$ cat src/rtl/i2cs_reg_slave.sv
// i2cs_reg_slave: I2C target with a byte-wide register port.
// SCL/SDA are oversampled by clk, glitch-filtered, and decoded into
// START/STOP and bit events. A 7-bit device address is followed by a
// register pointer and write data, or by read data sourced from reg_rdata.
// SDA is driven open-drain via sda_oe. There is no clock stretching.
module i2cs_reg_slave #(
  parameter logic [6:0] DEV_ADDR = 7'h3C,
  parameter int         REG_AW   = 8,
  parameter int         FILT_LEN = 3
) (
  input  logic              clk,
  input  logic              rst,
  input  logic              scl_i,
  input  logic              sda_i,
  output logic              sda_oe,
  output logic [REG_AW-1:0] reg_addr,
  output logic [7:0]        reg_wdata,
  output logic              reg_we,
  output logic              reg_re,
  input  logic [7:0]        reg_rdata,
  output logic              busy
);

  localparam int CW = (FILT_LEN > 1) ? $clog2(FILT_LEN) : 1;

  typedef enum logic [3:0] {
    S_IDLE, S_DEV_ADDR, S_DEV_ACK, S_PTR, S_PTR_ACK,
    S_WDATA, S_WACK, S_RDATA, S_RACK, S_WAIT_STOP
  } state_t;

  // Bit 0 carries SCL and bit 1 carries SDA in every line vector below.
  logic [1:0]    sync_p0, sync_p1, line_f, line_fd;
  logic [CW-1:0] filt_cnt [2];

  logic scl_f, sda_f, scl_rise, scl_fall, start_det, stop_det;
  logic byte_done, rx_shift;

  state_t            state, state_nxt;
  logic [3:0]        bit_cnt, bit_cnt_nxt;
  logic [7:0]        shreg, shreg_nxt;
  logic              rw, rw_nxt, mack, mack_nxt, re_d;
  logic              sda_oe_nxt, busy_nxt, reg_we_nxt, reg_re_nxt;
  logic [REG_AW-1:0] reg_addr_nxt;
  logic [7:0]        reg_wdata_nxt;

  // Pad synchroniser and glitch filter.
  // A line only changes after FILT_LEN consecutive samples disagree with it.
  always_ff @(posedge clk) begin
    if (rst) begin
      sync_p0 <= 2'b11;
      sync_p1 <= 2'b11;
      line_f  <= 2'b11;
      line_fd <= 2'b11;
      for (int i = 0; i < 2; i++) filt_cnt[i] <= '0;
    end else begin
      sync_p0 <= {sda_i, scl_i};
      sync_p1 <= sync_p0;
      line_fd <= line_f;
      for (int i = 0; i < 2; i++) begin
        if (sync_p1[i] == line_f[i]) begin
          filt_cnt[i] <= '0;
        end else if (filt_cnt[i] == CW'(FILT_LEN - 1)) begin
          line_f[i]   <= sync_p1[i];
          filt_cnt[i] <= '0;
        end else begin
          filt_cnt[i] <= filt_cnt[i] + CW'(1);
        end
      end
    end
  end

  assign scl_f     = line_f[0];
  assign sda_f     = line_f[1];
  assign scl_rise  = scl_f & ~line_fd[0];
  assign scl_fall  = ~scl_f & line_fd[0];
  assign start_det = scl_f & line_fd[1] & ~sda_f;
  assign stop_det  = scl_f & ~line_fd[1] & sda_f;
  assign byte_done = scl_fall && (bit_cnt == 4'd8);
  assign rx_shift  = scl_rise && (bit_cnt < 4'd8);

  // State register.
  always_ff @(posedge clk) begin
    if (rst) state <= S_IDLE;
    else     state <= state_nxt;
  end

  // Next-state decode. START and STOP override every state.
  always_comb begin
    state_nxt = state;
    if (start_det) begin
      state_nxt = S_DEV_ADDR;
    end else if (stop_det) begin
      state_nxt = S_IDLE;
    end else begin
      case (state)
        S_DEV_ADDR: if (byte_done)
                      state_nxt = (shreg[7:1] == DEV_ADDR) ? S_DEV_ACK : S_WAIT_STOP;
        S_DEV_ACK:  if (scl_fall) state_nxt = rw ? S_RDATA : S_PTR;
        S_PTR:      if (byte_done) state_nxt = S_PTR_ACK;
        S_PTR_ACK:  if (scl_fall) state_nxt = S_WDATA;
        S_WDATA:    if (byte_done) state_nxt = S_WACK;
        S_WACK:     if (scl_fall) state_nxt = S_WDATA;
        S_RDATA:    if (byte_done) state_nxt = S_RACK;
        S_RACK:     if (scl_fall) state_nxt = mack ? S_RDATA : S_WAIT_STOP;
        default:    state_nxt = state;
      endcase
    end
  end

  // Datapath and output decode.
  // SDA only moves on SCL falling; bits are sampled on SCL rising.
  always_comb begin
    bit_cnt_nxt   = bit_cnt;
    shreg_nxt     = shreg;
    rw_nxt        = rw;
    mack_nxt      = mack;
    sda_oe_nxt    = sda_oe;
    reg_addr_nxt  = reg_addr;
    reg_wdata_nxt = reg_wdata;
    reg_we_nxt    = 1'b0;
    reg_re_nxt    = 1'b0;
    busy_nxt      = busy;
    if (start_det) begin
      bit_cnt_nxt = '0;
      sda_oe_nxt  = 1'b0;
      busy_nxt    = 1'b1;
    end else if (stop_det) begin
      bit_cnt_nxt = '0;
      sda_oe_nxt  = 1'b0;
      busy_nxt    = 1'b0;
    end else begin
      // Read data arrives one clock after the read strobe.
      if (re_d) shreg_nxt = reg_rdata;
      case (state)
        S_DEV_ADDR: begin
          if (rx_shift) begin
            shreg_nxt   = {shreg[6:0], sda_f};
            bit_cnt_nxt = bit_cnt + 4'd1;
          end
          if (byte_done && (shreg[7:1] == DEV_ADDR)) begin
            sda_oe_nxt = 1'b1;
            rw_nxt     = shreg[0];
          end
        end
        S_DEV_ACK: begin
          if (scl_rise && rw) reg_re_nxt = 1'b1;
          if (scl_fall) begin
            bit_cnt_nxt = '0;
            sda_oe_nxt  = rw ? ~shreg[7] : 1'b0;
          end
        end
        S_PTR: begin
          if (rx_shift) begin
            shreg_nxt   = {shreg[6:0], sda_f};
            bit_cnt_nxt = bit_cnt + 4'd1;
          end
          if (byte_done) begin
            reg_addr_nxt = shreg[REG_AW-1:0];
            sda_oe_nxt   = 1'b1;
          end
        end
        S_PTR_ACK: begin
          if (scl_fall) begin
            bit_cnt_nxt = '0;
            sda_oe_nxt  = 1'b0;
          end
        end
        S_WDATA: begin
          if (rx_shift) begin
            shreg_nxt   = {shreg[6:0], sda_f};
            bit_cnt_nxt = bit_cnt + 4'd1;
          end
          if (byte_done) begin
            reg_wdata_nxt = shreg;
            reg_we_nxt    = 1'b1;
            sda_oe_nxt    = 1'b1;
          end
        end
        S_WACK: begin
          if (scl_fall) begin
            bit_cnt_nxt  = '0;
            sda_oe_nxt   = 1'b0;
            reg_addr_nxt = reg_addr + REG_AW'(1);
          end
        end
        S_RDATA: begin
          if (scl_rise && bit_cnt < 4'd8) bit_cnt_nxt = bit_cnt + 4'd1;
          if (scl_fall) begin
            if (bit_cnt == 4'd8) begin
              sda_oe_nxt = 1'b0;
            end else if (bit_cnt != 4'd0) begin
              sda_oe_nxt = ~shreg[6];
              shreg_nxt  = {shreg[6:0], 1'b0};
            end
          end
        end
        S_RACK: begin
          if (scl_rise) begin
            mack_nxt = ~sda_f;
            if (!sda_f) begin
              reg_addr_nxt = reg_addr + REG_AW'(1);
              reg_re_nxt   = 1'b1;
            end
          end
          if (scl_fall) begin
            bit_cnt_nxt = '0;
            sda_oe_nxt  = mack ? ~shreg[7] : 1'b0;
          end
        end
        default: sda_oe_nxt = 1'b0;
      endcase
    end
  end

  // Control and output registers.
  always_ff @(posedge clk) begin
    if (rst) begin
      bit_cnt   <= '0;
      rw        <= 1'b0;
      mack      <= 1'b0;
      re_d      <= 1'b0;
      sda_oe    <= 1'b0;
      reg_addr  <= '0;
      reg_wdata <= '0;
      reg_we    <= 1'b0;
      reg_re    <= 1'b0;
      busy      <= 1'b0;
    end else begin
      bit_cnt   <= bit_cnt_nxt;
      rw        <= rw_nxt;
      mack      <= mack_nxt;
      re_d      <= reg_re;
      sda_oe    <= sda_oe_nxt;
      reg_addr  <= reg_addr_nxt;
      reg_wdata <= reg_wdata_nxt;
      reg_we    <= reg_we_nxt;
      reg_re    <= reg_re_nxt;
      busy      <= busy_nxt;
    end
  end

  // Byte shifter. This register holds data only, so it is not reset.
  always_ff @(posedge clk) begin
    shreg <= shreg_nxt;
  end

endmodule

$ cat config.mk
export PLATFORM = asap7
export DESIGN_NAME = i2cs_reg_slave
export DESIGN_NICKNAME = d
export VERILOG_FILES = /design/src/rtl/i2cs_reg_slave.sv
export SDC_FILE = /design/constraint.sdc
export NUM_CORES = 1
export LEC_CHECK = 0
export BUFFER_PORTS_ARGS = -buffer_cell BUFx2_ASAP7_75t_R
export CORE_ASPECT_RATIO = 1.1
export CORE_UTILIZATION = 40
export CORNER = TC
export DETAILED_ROUTE_END_ITERATION = 8
export SLEW_MARGIN = 30
export SYNTH_ARGS = -nofsm -noshare
export SYNTH_HDL_FRONTEND = slang
export SYNTH_SLANG_ARGS = --single-unit
$ cat constraint.sdc
# times in ps, capacitances in fF
create_clock -name clk -period 496 [get_ports clk]
set_clock_uncertainty 10 [all_clocks]
set_input_delay 0 -clock clk [delete_from_list [all_inputs] [get_ports clk]]
set_output_delay 0 -clock clk [all_outputs]
set_load 1 [all_outputs]
# [Yosys cells after proc, flatten, opt, wreduce, memory -nomap -nowiden]
# Memory sizes are Yosys's and may differ from the RTL's.
# Cells that the tools add are included.
[word_totals] input_bits=12 mem_bits_rw=4 ff_bits=47 elab_cells=187 mem_count=1 out_inout_bits=20
[memory_table] name="filt_cnt" depth=2 word_bits=2 rd=2 rd_clocked_by_memory_dff=0 write_ports=2 line="33" rtl="logic [CW-1:0] filt_cnt [2];"
[classes] reduce_logical=28 n_bitwise=23 addsub=4 muxes=75 n_lt_le_gt_ge=1 n_eq_ne=37
[op_table] operator="two-way mux 8 bit" n=9
[op_table] operator="two-way mux 4 bit" n=11
[op_table] operator="two-way mux 1 bit" n=42
[op_table] operator="case mux 4 bit (7 select lines)" n=1
[op_table] operator="inequality test 4 bit, second input constant" n=6
[op_table] operator="case mux 8 bit (3 select lines)" n=1
[op_table] operator="inequality test 2 bit, second input constant" n=11
[op_table] operator="== test 4 x 3 -> 1 bit, second input constant" n=4
[op_table] operator="case mux 8 bit (2 select lines)" n=1
[op_table] operator="AND reduction 8 bit" n=2
[op_table] operator="AND reduction 7 bit" n=2
[op_table] operator="two-way mux 2 bit" n=6
[op_table] operator="AND reduction 4 bit" n=3
[op_table] operator="OR reduction 4 bit" n=3
[op_table] operator="NOT 1 bit" n=11
[op_table] operator="nonzero test 9 bit" n=1
[op_table] operator="adder 8 x 1 -> 8 bit, second input constant" n=1
[op_table] operator="== test 4 x 2 -> 1 bit, second input constant" n=2
[op_table] operator="== test 4 bit, second input constant" n=2
[op_table] operator="inequality test 2 x 1 -> 1 bit, second input constant" n=4
[op_table] operator="case mux 4 bit (2 select lines)" n=1
[op_table] operator="== test 7 x 6 -> 1 bit, second input constant" n=1
[op_table] operator="nonzero test 7 bit" n=1
[op_table] operator="AND 1 bit" n=6
[op_table] operator="20 further kinds" n=36

# [Longest topological paths before layout]
# Gate-level depths: netlist of run 1.
# An unclocked memory read counts as a cell.
[logic_depth] depth_word=8 depth_mapped=8 depth_no_buf=5

# [Worst setup path before layout of run 1]
# No wires, ideal clock.
[synth_path] kind="flip-flop to flip-flop" from="register state[3]" to="register reg_addr[0]" path_stages_with_launch=8 setup_slack_ps=213.0 n_path_buf=2 arrival_time_ps=253.1 required_ps=466.1 cell_sequence="DFFHQNx1 -> INVx1 -> AND3x1 -> BUFx3 -> BUFx6f -> NOR2x2 -> AND5x1 -> OA31x2"
[synth_between] elab_chain_cells=3 elab_cells_between_ends=10 classes_between="7 x eq/ne; 1 x mux; 2 x reduce/logical"
[synth_rtl] element="start, declared" line="38" rtl="state_t state, state_nxt;"
[synth_rtl] element="start signal, assigned" line="84" rtl="else state <= state_nxt;"
[synth_rtl] element="== test 4 x 3 -> 1 bit (tied with other cells)" line="134" rtl="case (state)"
[synth_rtl] element="inequality test 2 bit (no source line) or nonzero test 3 bit (tied branches)"
[synth_rtl] element="AND reduction 7 bit (no source line)"
[synth_rtl] element="end signal, assigned" line="234" rtl="reg_addr <= reg_addr_nxt;"
[synth_rtl] element="end, declared" line="16" rtl="output logic [REG_AW-1:0] reg_addr,"
# Parallel ways exist; a longest one is shown, timed or not.
# A chain may end at the register's enable or synchronous reset.

# [Final worst setup path of run 1]
[layout_path] from="register state[0]" to="register reg_addr[5]"
# The elaborated chain is that of the path after synthesis.

==> results.txt, run 1 <==
The run finished with clean final reports. The shortest clock period the worst path allows after layout came out at 366 ps. The final total negative setup slack is 0 ps. The overflow left after global routing came out at 0.

Across the run, the number of max-cap violations was 0. The start-to-end type of the worst setup path is reg -> reg. In this run the critical register-to-register path is captured at reg_addr[5]$_SDFFE_PP0P_. Synthesis produced a netlist whose cell count is 339.

The deepest clock path buffer count is 2. Once the floorplan was initialized, standard cells occupied 41.2% of the core. In this design, the stage delay of the slowest critical-path cell is 93 ps. The cell area after layout is 48.7 um^2. For this run, the total global-route usage over all layers was measured as 7.38%.

The number of port buffers came out at 31. The power per cell area came out at 3920 nW/um^2. The layout net count is 411. The sequential area share after synthesis came out at 35.1%. The number of remaining DRC errors came out at 0. The slack of the worst reg-to-reg path is 130 ps. After floorplanning, the core was sized to cover 103 um^2.

The clock sink count came out at 51. Data arrives at the worst endpoint at 399 ps. Along the worst hold path, the cell count comes to 5. The kind of cell with the highest combined delay along the critical path is simple AND/OR/NAND/NOR gates. The number of storage elements in the synthesis netlist is 51.

DFFHQNx1_ASAP7_75t_R takes more of the synthesized area than any other cell. The path with the worst hold slack has its endpoint at sync_p0[0]$_SDFF_PP1_. The count of pins over their slew limit is 0. For the worst setup path, the data required time is 529 ps. Sorting the synthesized cells by area gives the leading types as DFFHQNx1_ASAP7_75t_R (35%), NAND2x1_ASAP7_75t_R (5.2%), INVx1_ASAP7_75t_R (4.9%).

The later-pin clock latency in the skew report is 59 ps. VDD sags by at most 1.38 mV. The cell area after technology mapping came out at 42.4 um^2.

The critical path goes through AND2x2, AND3x1, AOI21x1, OR4x1, AOI221x1. 32 I/O pins were placed. Routability-driven placement finished with a final weighted congestion of 0.584. Cells fill 47.3% of the core in the end. The clock transition at the registers of the reported paths is 48 ps. The overall power after layout is 191 uW.

The post-route netlist has 37.0% of its cells at a drive strength greater than 1. In this run the biggest area consumer among cell types represents 35.1% of the synthesized area. The die is 12.8 um tall. For the pin with the worst max-slew slack, the measured transition is 151 ps.

The critical path crosses 5 cells after its start point. The area growth from synthesis to layout is 14.9%. The final count of negative-setup-slack endpoints is 0.

The number of buffers and inverters on the critical path is 0. The length in cells of the worst reg-to-reg path is 5. For this run, the number of Yosys warnings is 1. The first detailed-routing pass took 4 iterations. The post-synthesis cell type count came out at 36. The via-per-instance ratio came out at 7.03. The number of levels the H-tree was split into came out at 2. The highest achievable clock rate is 2.74 GHz. The final number of hold-violating endpoints came to 0. Dividing the detail-routed wire length by the instance count gives 1.88 um. The detailed-route wire length is 898 um. The number of nets in the synthesized netlist came out at 351. The total die area is 151 um^2. The post-place instance area came out at 45.5 um^2. Detailed placement ended at an HPWL of 631 um.

The relative slew slack is 52.9%. The first-iteration detailed-routing DRC count is 106. The total CTS buffers is 5. Counting the fill cells in the layout gives 562. The slowest stage of the critical path is the DFFHQNx1_ASAP7_75t_R cell. The first global-routing pass estimated 1.44 mm of wire. Entering global routing, the biggest net connects 20 pins. After detailed routing, the wire length on M2 is 356 um. Setup repair after global routing left no endpoint under its margin. The tree is rooted in a BUFx2_ASAP7_75t_R. The async set or reset register ratio after synthesis came out at 0%. The tightest hold path in the finished design has a slack of 7.35 ps. The post-route antenna net violation count is 0. The maximum fanout encountered on the critical timing path is 19. Detailed routing placed a total of 441 um of wire on M3. The mean cell area of the mapped netlist came out at 0.125 um^2. STA classifies the critical path endpoint as a register. The worst register-to-register path begins at state[0]$_SDFFE_PP0P_. The most instantiated flip-flop cell in the synthesis netlist is DFFHQNx1_ASAP7_75t_R.

The startpoint identified for the worst hold timing path is rst. The x dimension of the die came out at 11.8 um. The routed length on M4 came out at 77 um. The row count came out at 39. The min-delay analysis places its worst path in the category in -> reg. The routed layout has 3359 vias. The via count of the first global-routing pass is 3011. The static leakage is 47.0 nW. Dividing the final minimum period by the clock period gives 73.7%. TritonCTS built the clock tree.

The number of antenna cells inserted came out at 0. STA classifies the critical path startpoint as a register.
==> final cells by class <==
type                       count  area, um^2  area share, %
multi-input combinational    223        23.7           48.7
sequential                    51        14.9           30.5
tap                           78        2.27           4.67
inverter                      48        2.11           4.34
clock buffer                   6       0.437          0.898
clock inverter                 2       0.146          0.299
timing repair buffer          70        5.15           10.6
==> sequential cells by signal, indices dropped and copies added, names as in the netlist, 2 cells and up <==
name       flops
sync_p1        2
state          4
sync_p0        2
filt_cnt       4
shreg          8
bit_cnt        4
line_f         2
line_fd        2
reg_wdata      8
reg_addr       8
==> cell usage after synthesis, types with 2 or more instances <==
cell type / instances
AND2x2_ASAP7_75t_R: 10
AND4x1_ASAP7_75t_R: 11
AND3x1_ASAP7_75t_R: 12
XOR2x2_ASAP7_75t_R: 3
OR3x1_ASAP7_75t_R: 19
OA31x2_ASAP7_75t_R: 2
BUFx3_ASAP7_75t_R: 5
OA211x2_ASAP7_75t_R: 17
OA21x2_ASAP7_75t_R: 14
AO22x1_ASAP7_75t_R: 9
OAI21x1_ASAP7_75t_R: 6
INVx1_ASAP7_75t_R: 47
OR4x1_ASAP7_75t_R: 10
AOI221x1_ASAP7_75t_R: 3
AND5x1_ASAP7_75t_R: 3
AOI21x1_ASAP7_75t_R: 5
AOI211x1_ASAP7_75t_R: 2
AO32x1_ASAP7_75t_R: 12
OA22x2_ASAP7_75t_R: 2
NOR2x1_ASAP7_75t_R: 17
DFFHQNx1_ASAP7_75t_R: 51
AO22x2_ASAP7_75t_R: 8
BUFx2_ASAP7_75t_R: 7
OR2x2_ASAP7_75t_R: 9
NAND2x1_ASAP7_75t_R: 25
BUFx6f_ASAP7_75t_R: 5
AO21x1_ASAP7_75t_R: 16
==> what timing repair did <==
action | 4_1_cts | 5_1_grt
endpoints found under the hold margin | 21 | 0
setup buffers | 0 | 0
resized for setup | 0 | 0
hold buffers | 36 | 0
==> worst max path at each step <==
| stage | from | end |
|---|---|---|
| after floorplan | state[3]$_SDFFE_PP0P_ | reg_addr[0]$_SDFFE_PP0P_ |
| after global placement | state[0]$_SDFFE_PP0P_ | reg_addr[2]$_SDFFE_PP0P_ |
| after detailed placement | state[0]$_SDFFE_PP0P_ | reg_addr[2]$_SDFFE_PP0P_ |
| after CTS | state[0]$_SDFFE_PP0P_ | reg_addr[5]$_SDFFE_PP0P_ |
| after global routing | state[0]$_SDFFE_PP0P_ | reg_addr[5]$_SDFFE_PP0P_ |
| final | state[0]$_SDFFE_PP0P_ | reg_addr[5]$_SDFFE_PP0P_ |
==> worst min-delay path, cell delays in order <==
cell and delay [ps]:
BUFx2_ASAP7_75t_R 15, BUFx2_ASAP7_75t_R 17, BUFx2_ASAP7_75t_R 23, OR2x2_ASAP7_75t_R 25
BUFx2_ASAP7_75t_R 17
==> kinds of logic after synthesis <==
kind of cell	Yosys count	synth area share (%)
xor+xnor	4	1.51
flops	51	35.1
simple gates	121	26.5
compound gates	98	27.9
buf+inv	65	8.95
==> where the power goes <==
group          switching [mW]  internal [mW]
Clock                  0.0400         0.0140
Combinational         0.00618        0.00716
Sequential            0.00116          0.122
==> per-layer routing <==
layer | up-vias | GRT usage [%] | part of all wire, %
M1 | 1329 | - | -
M2 | 1815 | 17.5 | 40
M3 | 191 | 14.6 | 49
M4 | 24 | 2.10 | 8.6
M5 | 0 | 1.99 | 2.6
M6 | 0 | 0 | 0
M7 | - | 0 | 0
==> through the flow <==
stage                     setup slack [ps]  instances
final                                  130        478
after global routing                   116        478
after detailed placement               140        434
after global placement                 145        434
after CTS                              132        478
after floorplan                        213        339
==> placed cells by master, fill, tap and decap left out, types with 5 or more instances in the layout <==
master                netlist  layout
AND2x2_ASAP7_75t_R         10      10
AND3x1_ASAP7_75t_R         12      12
AND4x1_ASAP7_75t_R         11      11
AO21x1_ASAP7_75t_R         16      16
AO22x1_ASAP7_75t_R          9       9
AO22x2_ASAP7_75t_R          8       8
AO32x1_ASAP7_75t_R         12      12
AOI21x1_ASAP7_75t_R         5       5
BUFx2_ASAP7_75t_R           7      73
DFFHQNx1_ASAP7_75t_R       51      51
INVx1_ASAP7_75t_R          47      47
NAND2x1_ASAP7_75t_R        25      25
NOR2x1_ASAP7_75t_R         17      17
OA211x2_ASAP7_75t_R        17      17
OA21x2_ASAP7_75t_R         14      14
OAI21x1_ASAP7_75t_R         6       6
OR2x2_ASAP7_75t_R           9       9
OR3x1_ASAP7_75t_R          19      19
OR4x1_ASAP7_75t_R          10      10
(Power assumes the default switching activity.)
==> run 2, diff against run 1 <==
==> constraint.sdc (replaced) <==
# times in ps, capacitances in fF
create_clock -name clk -period 293 [get_ports clk]
set_clock_uncertainty 10 [all_clocks]
set_input_delay 0 -clock clk [delete_from_list [all_inputs] [get_ports clk]]
set_output_delay 0 -clock clk [all_outputs]
set_load 1 [all_outputs]
==> run 2 against run 1 <==
Effect of this change: critical path depth grew 2; count of clock-buffer cells in the layout is the same; flip-flop and latch count is the same; sequential power grew 70%; register-to-register slack lost 120 ps; cell count grew 4.8%; cell area grew 4.8%; die area is the same; first-iteration DRC count shrank 14%; global-route usage is essentially flat; largest power group unchanged; worst hold slack gained 3.1 ps; setup slack lost 120 ps.
==> results.txt, run 2 (same netlist as run 1, synthesis figures left out) <==
The power per cell area came out at 6510 nW/um^2 (+66%). The top cell types in the final layout, fill and taps aside, are BUFx2_ASAP7_75t_R (72), DFFHQNx1_ASAP7_75t_R (51), INVx1_ASAP7_75t_R (47). The final weighted congestion in routability-driven placement is 0.580 (-0.70%). The post-route antenna net violation count was 0 (unchanged).

The worst hold path cell count is 6 (+1). The HPWL after detailed placement came out at 655 um (+3.8%). The end point of the most critical hold path is shreg[1]$_DFFE_PP_.

The deepest clock path buffer count came out at 2 (unchanged). In the final layout, the registers with the most flip-flops are reg_addr x8, reg_wdata x8, shreg x8. The fraction of layout cells with a size suffix above 1 is 40.7% (+3.7 points).

The effective utilization at floorplan is 41.2% (unchanged). The average detailed-routed wire length per instance was 1.81 um (-3.6%). The max capacitance violation total came out at 0 (unchanged).

The final number of hold-violating endpoints came to 0 (unchanged). The count of pins over their slew limit is 0 (unchanged). The library cell used most frequently in the layout, excluding fill and tap cells, is BUFx2_ASAP7_75t_R. The relative slew slack is 77.3% (+24 points).

Setup repair after global routing left no endpoint under its margin. The number of antenna cells inserted is 0 (unchanged). The path type of the worst min-delay path is in -> reg. The combined global-route utilization of all metal layers is 7.35% (-0.038 points). The detailed-route wire length was 907 um (+1.0%). The arrival time reported for the critical path endpoint is 326 ps (-73 ps).

The via count of the first global-routing pass is 3141 (+4.3%). The capturing point of the worst reg2reg path is reg_addr[7]$_SDFFE_PP0P_. The slack of the worst reg-to-reg path came to 6 ps (-124 ps). The final count of negative-setup-slack endpoints was 0 (unchanged). The number of top-level design ports is 32 (unchanged). TritonCTS built the clock tree.

The via total after detailed routing is 3405 (+1.4%). The start-to-end type of the worst setup path is reg -> reg. The total CTS buffers was 5 (unchanged). The number of remaining DRC errors came out at 0 (unchanged). The via-per-instance ratio was 6.80 (-3.3%). The worst endpoint required time was 332 ps (-197 ps). The library cell used as clock root buffer is BUFx2_ASAP7_75t_R.

The overflow left after global routing is 0 (unchanged). The x dimension of the die came out at 11.8 um (unchanged). The final total negative setup slack came to 0 ps (unchanged).

STA classifies the critical path startpoint as a register. The total die area came to 151 um^2 (unchanged). The clock sink count came out at 51 (unchanged). The clock transition at the registers of the reported paths came out at 50 ps (+2 ps).

The flow ran to the end, and the final reports show no timing, DRC or antenna violations. The first-pass iteration count of the detailed router came out at 4 (unchanged). The measured slew at the worst slew-check pin came to 72.8 ps (-77.8 ps). The post-route clock period utilization is 97.9% (+24 points).

The number of levels the H-tree was split into came out at 2 (unchanged). STA classifies the critical path endpoint as a register. The pin count of the biggest net entering global routing is 27 (+35%). The minimum hold slack is 10.4 ps (+3.08 ps). The highest achievable clock rate came to 3.48 GHz (+27%). Compared with the post-synthesis result, the final layout area differs by 20.4%.

The worst IR drop on VDD came out at 2.31 mV (+68%). The area of the multi-input gates is 23.7 um^2 (about the same). The static leakage is 51.9 nW (+10%). The layout net count was 434 (+5.6%). The first-iteration detailed-routing DRC count came out at 91 (-14%). The vertical extent of the die came to 12.8 um (unchanged). The register area came out at 14.9 um^2 (unchanged). The worst hold path begins at reg_rdata[1]. The row count was 39 (unchanged). The number of port buffers came out at 31 (unchanged). The global-route wire length before repair came out at 1.44 mm (-0.14%). The length in cells of the worst reg-to-reg path came out at 7 (+2). The maximum fanout encountered on the critical timing path came out at 14 (-5).

The count of filler cells inserted in the layout is 546 (-2.8%). The later-pin clock latency in the skew report was 60 ps (about the same). The shortest clock period the worst path allows after layout came out at 287 ps (-78.5 ps). The startpoint of the worst-slack reg-to-reg timing path is state[2]$_SDFFE_PP0P_. The core area was 103 um^2 (unchanged).
-- run 2: metrics by stage --
stage / util (%) / cells / setup WS [ps] / area [um^2] / power (mW)
after floorplan: - / 339 / 10.0 / 42.4 / 0.230
after global placement: 46.3 / 457 / 11.0 / 47.7 / 0.235
after detailed placement: 46.3 / 457 / 9.57 / 47.7 / 0.235
after CTS: 49.5 / 501 / 5.88 / 51.0 / 0.334
after global routing: 49.6 / 501 / 1.36 / 51.0 / 0.342
final: 49.6 / 501 / 6.02 / 51.0 / 0.332
-- run 2: layout make-up --
cell class              count  area share, %
repair buffers             93           14.4
clock buffers               6          0.943
well taps                  78           4.46
clock inverters             2          0.372
inverters                  48           4.15
flip-flops and latches     51           29.2
multi-input cells         223           46.5
-- run 2: metal layers --
layer  routed length [um]  up-vias  GRT usage, %
M7                      0        -             0
M6                      0        0             0
M5                     21        0          1.85
M4                     73       24          2.12
M3                    446      185          15.1
M2                    366     1821          16.7
M1                      -     1375             -
-- run 2: how the worst max path moves through the flow --
stage	from	to	depth (start not counted)
global placement	state[2]$_SDFFE_PP0P_	shreg[0]$_DFFE_PP_	6
finish	state[2]$_SDFFE_PP0P_	reg_addr[7]$_SDFFE_PP0P_	7
floorplan	state[3]$_SDFFE_PP0P_	reg_addr[0]$_SDFFE_PP0P_	7
CTS	state[2]$_SDFFE_PP0P_	reg_addr[7]$_SDFFE_PP0P_	7
detailed placement	state[2]$_SDFFE_PP0P_	reg_addr[7]$_SDFFE_PP0P_	7
global route	state[2]$_SDFFE_PP0P_	shreg[7]$_DFFE_PP_	7
-- run 2: where the power goes --
part / switching, mW / internal, mW / total, mW
combinational: 0.0113 / 0.0139 / 0.0252
sequential: 0.00198 / 0.207 / 0.209
clock: 0.0705 / 0.0277 / 0.0982
-- run 2: repair_timing --
| item | 4_1_cts | 5_1_grt |
|---|---|---|
| hold buffers | 36 | 0 |
| setup buffers | 0 | 0 |
| endpoints found under the setup margin | 0 | 10 |
| endpoints found under the hold margin | 40 | 0 |
| resized for setup | 0 | 2 |
-- run 2: critical path, cell delays in order (launching register included) --
cell	delay (ps)
DFFHQNx1_ASAP7_75t_R	65
BUFx6f_ASAP7_75t_R	28
INVx1_ASAP7_75t_R	16
AND4x2_ASAP7_75t_R	45
BUFx4f_ASAP7_75t_R	32
OA211x2_ASAP7_75t_R	31
AO22x1_ASAP7_75t_R	21
AO32x1_ASAP7_75t_R	24
==> run 3, diff against run 2 <==
--- a/config.mk
+++ b/config.mk
@@ -10,6 +10,7 @@
 export CORE_UTILIZATION = 40
 export CORNER = TC
 export DETAILED_ROUTE_END_ITERATION = 8
+export PLACE_DENSITY = 0.73
 export SLEW_MARGIN = 30
 export SYNTH_ARGS = -nofsm -noshare
 export SYNTH_HDL_FRONTEND = slang
==> run 3 against run 2 <==
Effect of this change: power up 0.50%; critical path depth down 2; die area unchanged; flip-flop and latch count unchanged; worst hold slack worse by 5.0 ps; sequential share of layout area down 0.083 points; non-clock buffer count up 2; count of clock-buffer cells in the layout unchanged; critical endpoint is now shreg[6]$_DFFE_PP_; highest routed layer unchanged.
==> results.txt, run 3 (same netlist as run 1, synthesis figures left out) <==
The number of port buffers came to 31 (unchanged). The post-CTS setup buffer count is 0 (unchanged). The average detailed-routed wire length per instance is 1.77 um (-2.4%). The post-route antenna net violation count was 0 (unchanged). The HPWL after detailed placement came to 649 um (-0.96%).

The CTS tree is built. Leaving out fill and tap cells, the most frequent cells in the layout are BUFx2_ASAP7_75t_R (72), DFFHQNx1_ASAP7_75t_R (51), INVx1_ASAP7_75t_R (47). The minimum hold slack came out at 5.47 ps (-4.95 ps). The overall power after layout is 334 uW (+0.50%). The via total after detailed routing came out at 3405 (unchanged).

The detailed-route wire length came out at 889 um (-2.0%). The clock sink count is 51 (unchanged). The register area was 14.9 um^2 (unchanged). The first-iteration detailed-routing DRC count is 73 (-20%). The launching element type of the critical path is a register. The path type of the worst min-delay path is in -> reg. The highest achievable clock rate is 3.50 GHz (+0.32%). In the final layout, the registers with the most flip-flops are reg_addr x8, reg_wdata x8, shreg x8. Clock tree synthesis selected as its root buffer the cell BUFx2_ASAP7_75t_R.

The combined global-route utilization of all metal layers is 7.27% (-0.076 points). The pin count of the biggest net entering global routing came to 27 (unchanged). The via-per-instance ratio came out at 6.77 (-0.40%). The worst endpoint required time is 332 ps (about the same). The global-route wire length before repair came out at 1.46 mm (+1.5%). Setup repair after global routing left no endpoint under its margin. The length of routed M3 wiring is 448 um (+0.45%). The via count of the first global-routing pass is 3197 (+1.8%).

The run finished with clean final reports. The max capacitance violation total came out at 0 (unchanged). The shortest clock period the worst path allows after layout is 286 ps (-0.915 ps).

The final number of hold-violating endpoints came to 0 (unchanged). The final count of negative-setup-slack endpoints is 0 (unchanged). The relative slew slack is 77.4% (+0.17 points). The library cell used most frequently in the layout, excluding fill and tap cells, is BUFx2_ASAP7_75t_R. The total CTS buffers is 5 (unchanged). The total die area came to 151 um^2 (unchanged). The count of pins over their slew limit came out at 0 (unchanged). The effective utilization at floorplan came out at 41.2% (unchanged). STA classifies the critical path endpoint as a register.

The layout net count is 436 (+0.46%). The start-to-end type of the worst setup path is reg -> reg. The fraction of layout cells with a size suffix above 1 came out at 40.9% (+0.28 points). The core area came out at 103 um^2 (unchanged). The number of levels the H-tree was split into came out at 2 (unchanged).

The first-pass iteration count of the detailed router came to 4 (unchanged). The area of the multi-input gates came out at 23.7 um^2 (unchanged). The row count came out at 39 (unchanged).

The number of remaining DRC errors is 0 (unchanged). The static leakage is 52.4 nW (+0.97%). The post-route clock period utilization was 97.6% (-0.31 points). The wire length the detailed router placed on M2 is 346 um (-5.5%). The worst IR drop on VDD came out at 2.24 mV (-3.3%). The deepest clock path buffer count was 2 (unchanged). The final weighted congestion in routability-driven placement came out at 0.591 (+1.9%).

The x dimension of the die is 11.8 um (unchanged). The measured slew at the worst slew-check pin is 72.2 ps (-0.552 ps). The clock transition at the registers of the reported paths is 52 ps (+3 ps). The maximum fanout encountered on the critical timing path was 8 (-6). The area growth from synthesis to layout came out at 20.8%.

The overflow left after global routing came out at 0 (unchanged). The count of filler cells inserted in the layout is 532 (-2.6%). The vertical extent of the die was 12.8 um (unchanged). The routed length on M4 is 74 um (+1.4%). The arrival time reported for the critical path endpoint came to 325 ps (about the same).

The final total negative setup slack is 0 ps (unchanged). The number of antenna cells inserted is 0 (unchanged). The number of top-level design ports is 32 (unchanged). The later-pin clock latency in the skew report is 61 ps (about the same). The power per cell area came out at 6530 nW/um^2 (+0.22%).
[run 3: cell count changes in the layout (fill, tap and decap cells not counted)]
cell / previous run / this run
AND3x1_ASAP7_75t_R: 12 / 11
AND4x2_ASAP7_75t_R: 2 / 1
AND4x1_ASAP7_75t_R: 10 / 11
BUFx3_ASAP7_75t_R: 22 / 25
BUFx4f_ASAP7_75t_R: 2 / 1
AND3x2_ASAP7_75t_R: 0 / 1
[run 3: metrics by stage]
step	cell area (um^2)	cells	setup WS [ps]	utilization, %
after floorplan	42.4	339	10.0	-
after global placement	47.8	459	15.4	46.5
after detailed placement	47.8	459	11.8	46.5
after CTS	51.1	503	6.14	49.7
after global routing	51.1	503	1.20	49.7
final	51.1	503	6.94	49.7
[run 3: metal layers]
layer	GRT usage (%)	up-vias	share of wire (%)
M7	0	-	0
M6	0	0	0
M5	1.82	0	2.2
M4	1.56	27	8.3
M3	15.3	184	50
M2	16.5	1815	39
M1	-	1379	-
[run 3: cell type report]
type | count | area share, %
flip-flops and latches | 51 | 29.1
repair buffers | 95 | 14.7
clock inverters | 2 | 0.371
clock buffers | 6 | 0.941
inverters | 48 | 4.13
multi-input cells | 223 | 46.4
well taps | 78 | 4.45
[run 3: what timing repair did]
| action | CTS | global route |
|---|---|---|
| hold endpoints to repair | 21 | 0 |
| endpoints found under the setup margin | 0 | 1 |
| hold buffers | 36 | 0 |
| resized for setup | 0 | 1 |
[run 3: worst max-delay path, cell delays in order (launching register included)]
cell,delay (ps)
DFFHQNx1_ASAP7_75t_R,74
INVx1_ASAP7_75t_R,28
OA211x2_ASAP7_75t_R,55
AO32x1_ASAP7_75t_R,41
OAI21x1_ASAP7_75t_R,32
AO22x2_ASAP7_75t_R,34
[run 3: where the power goes]
| group | total [mW] | switching (mW) | leakage [nW] | internal (mW) |
|---|---|---|---|---|
| clock network | 0.101 | 0.0728 | 0.708 | 0.0278 |
| logic | 0.0245 | 0.0109 | 40.5 | 0.0135 |
| registers | 0.209 | 0.00194 | 11.2 | 0.207 |
[run 3: worst paths after layout]
kind         depth (start not counted)             startpoint                     to  slack [ps]
min                                  5                    rst  sync_p0[1]$_SDFF_PP1_           5
max reg2reg                          5  state[0]$_SDFFE_PP0P_     shreg[6]$_DFFE_PP_           7
min reg2reg                          1  sync_p0[1]$_SDFF_PP1_  sync_p1[1]$_SDFF_PP1_          30
max                                  5  state[0]$_SDFFE_PP0P_     shreg[6]$_DFFE_PP_           7
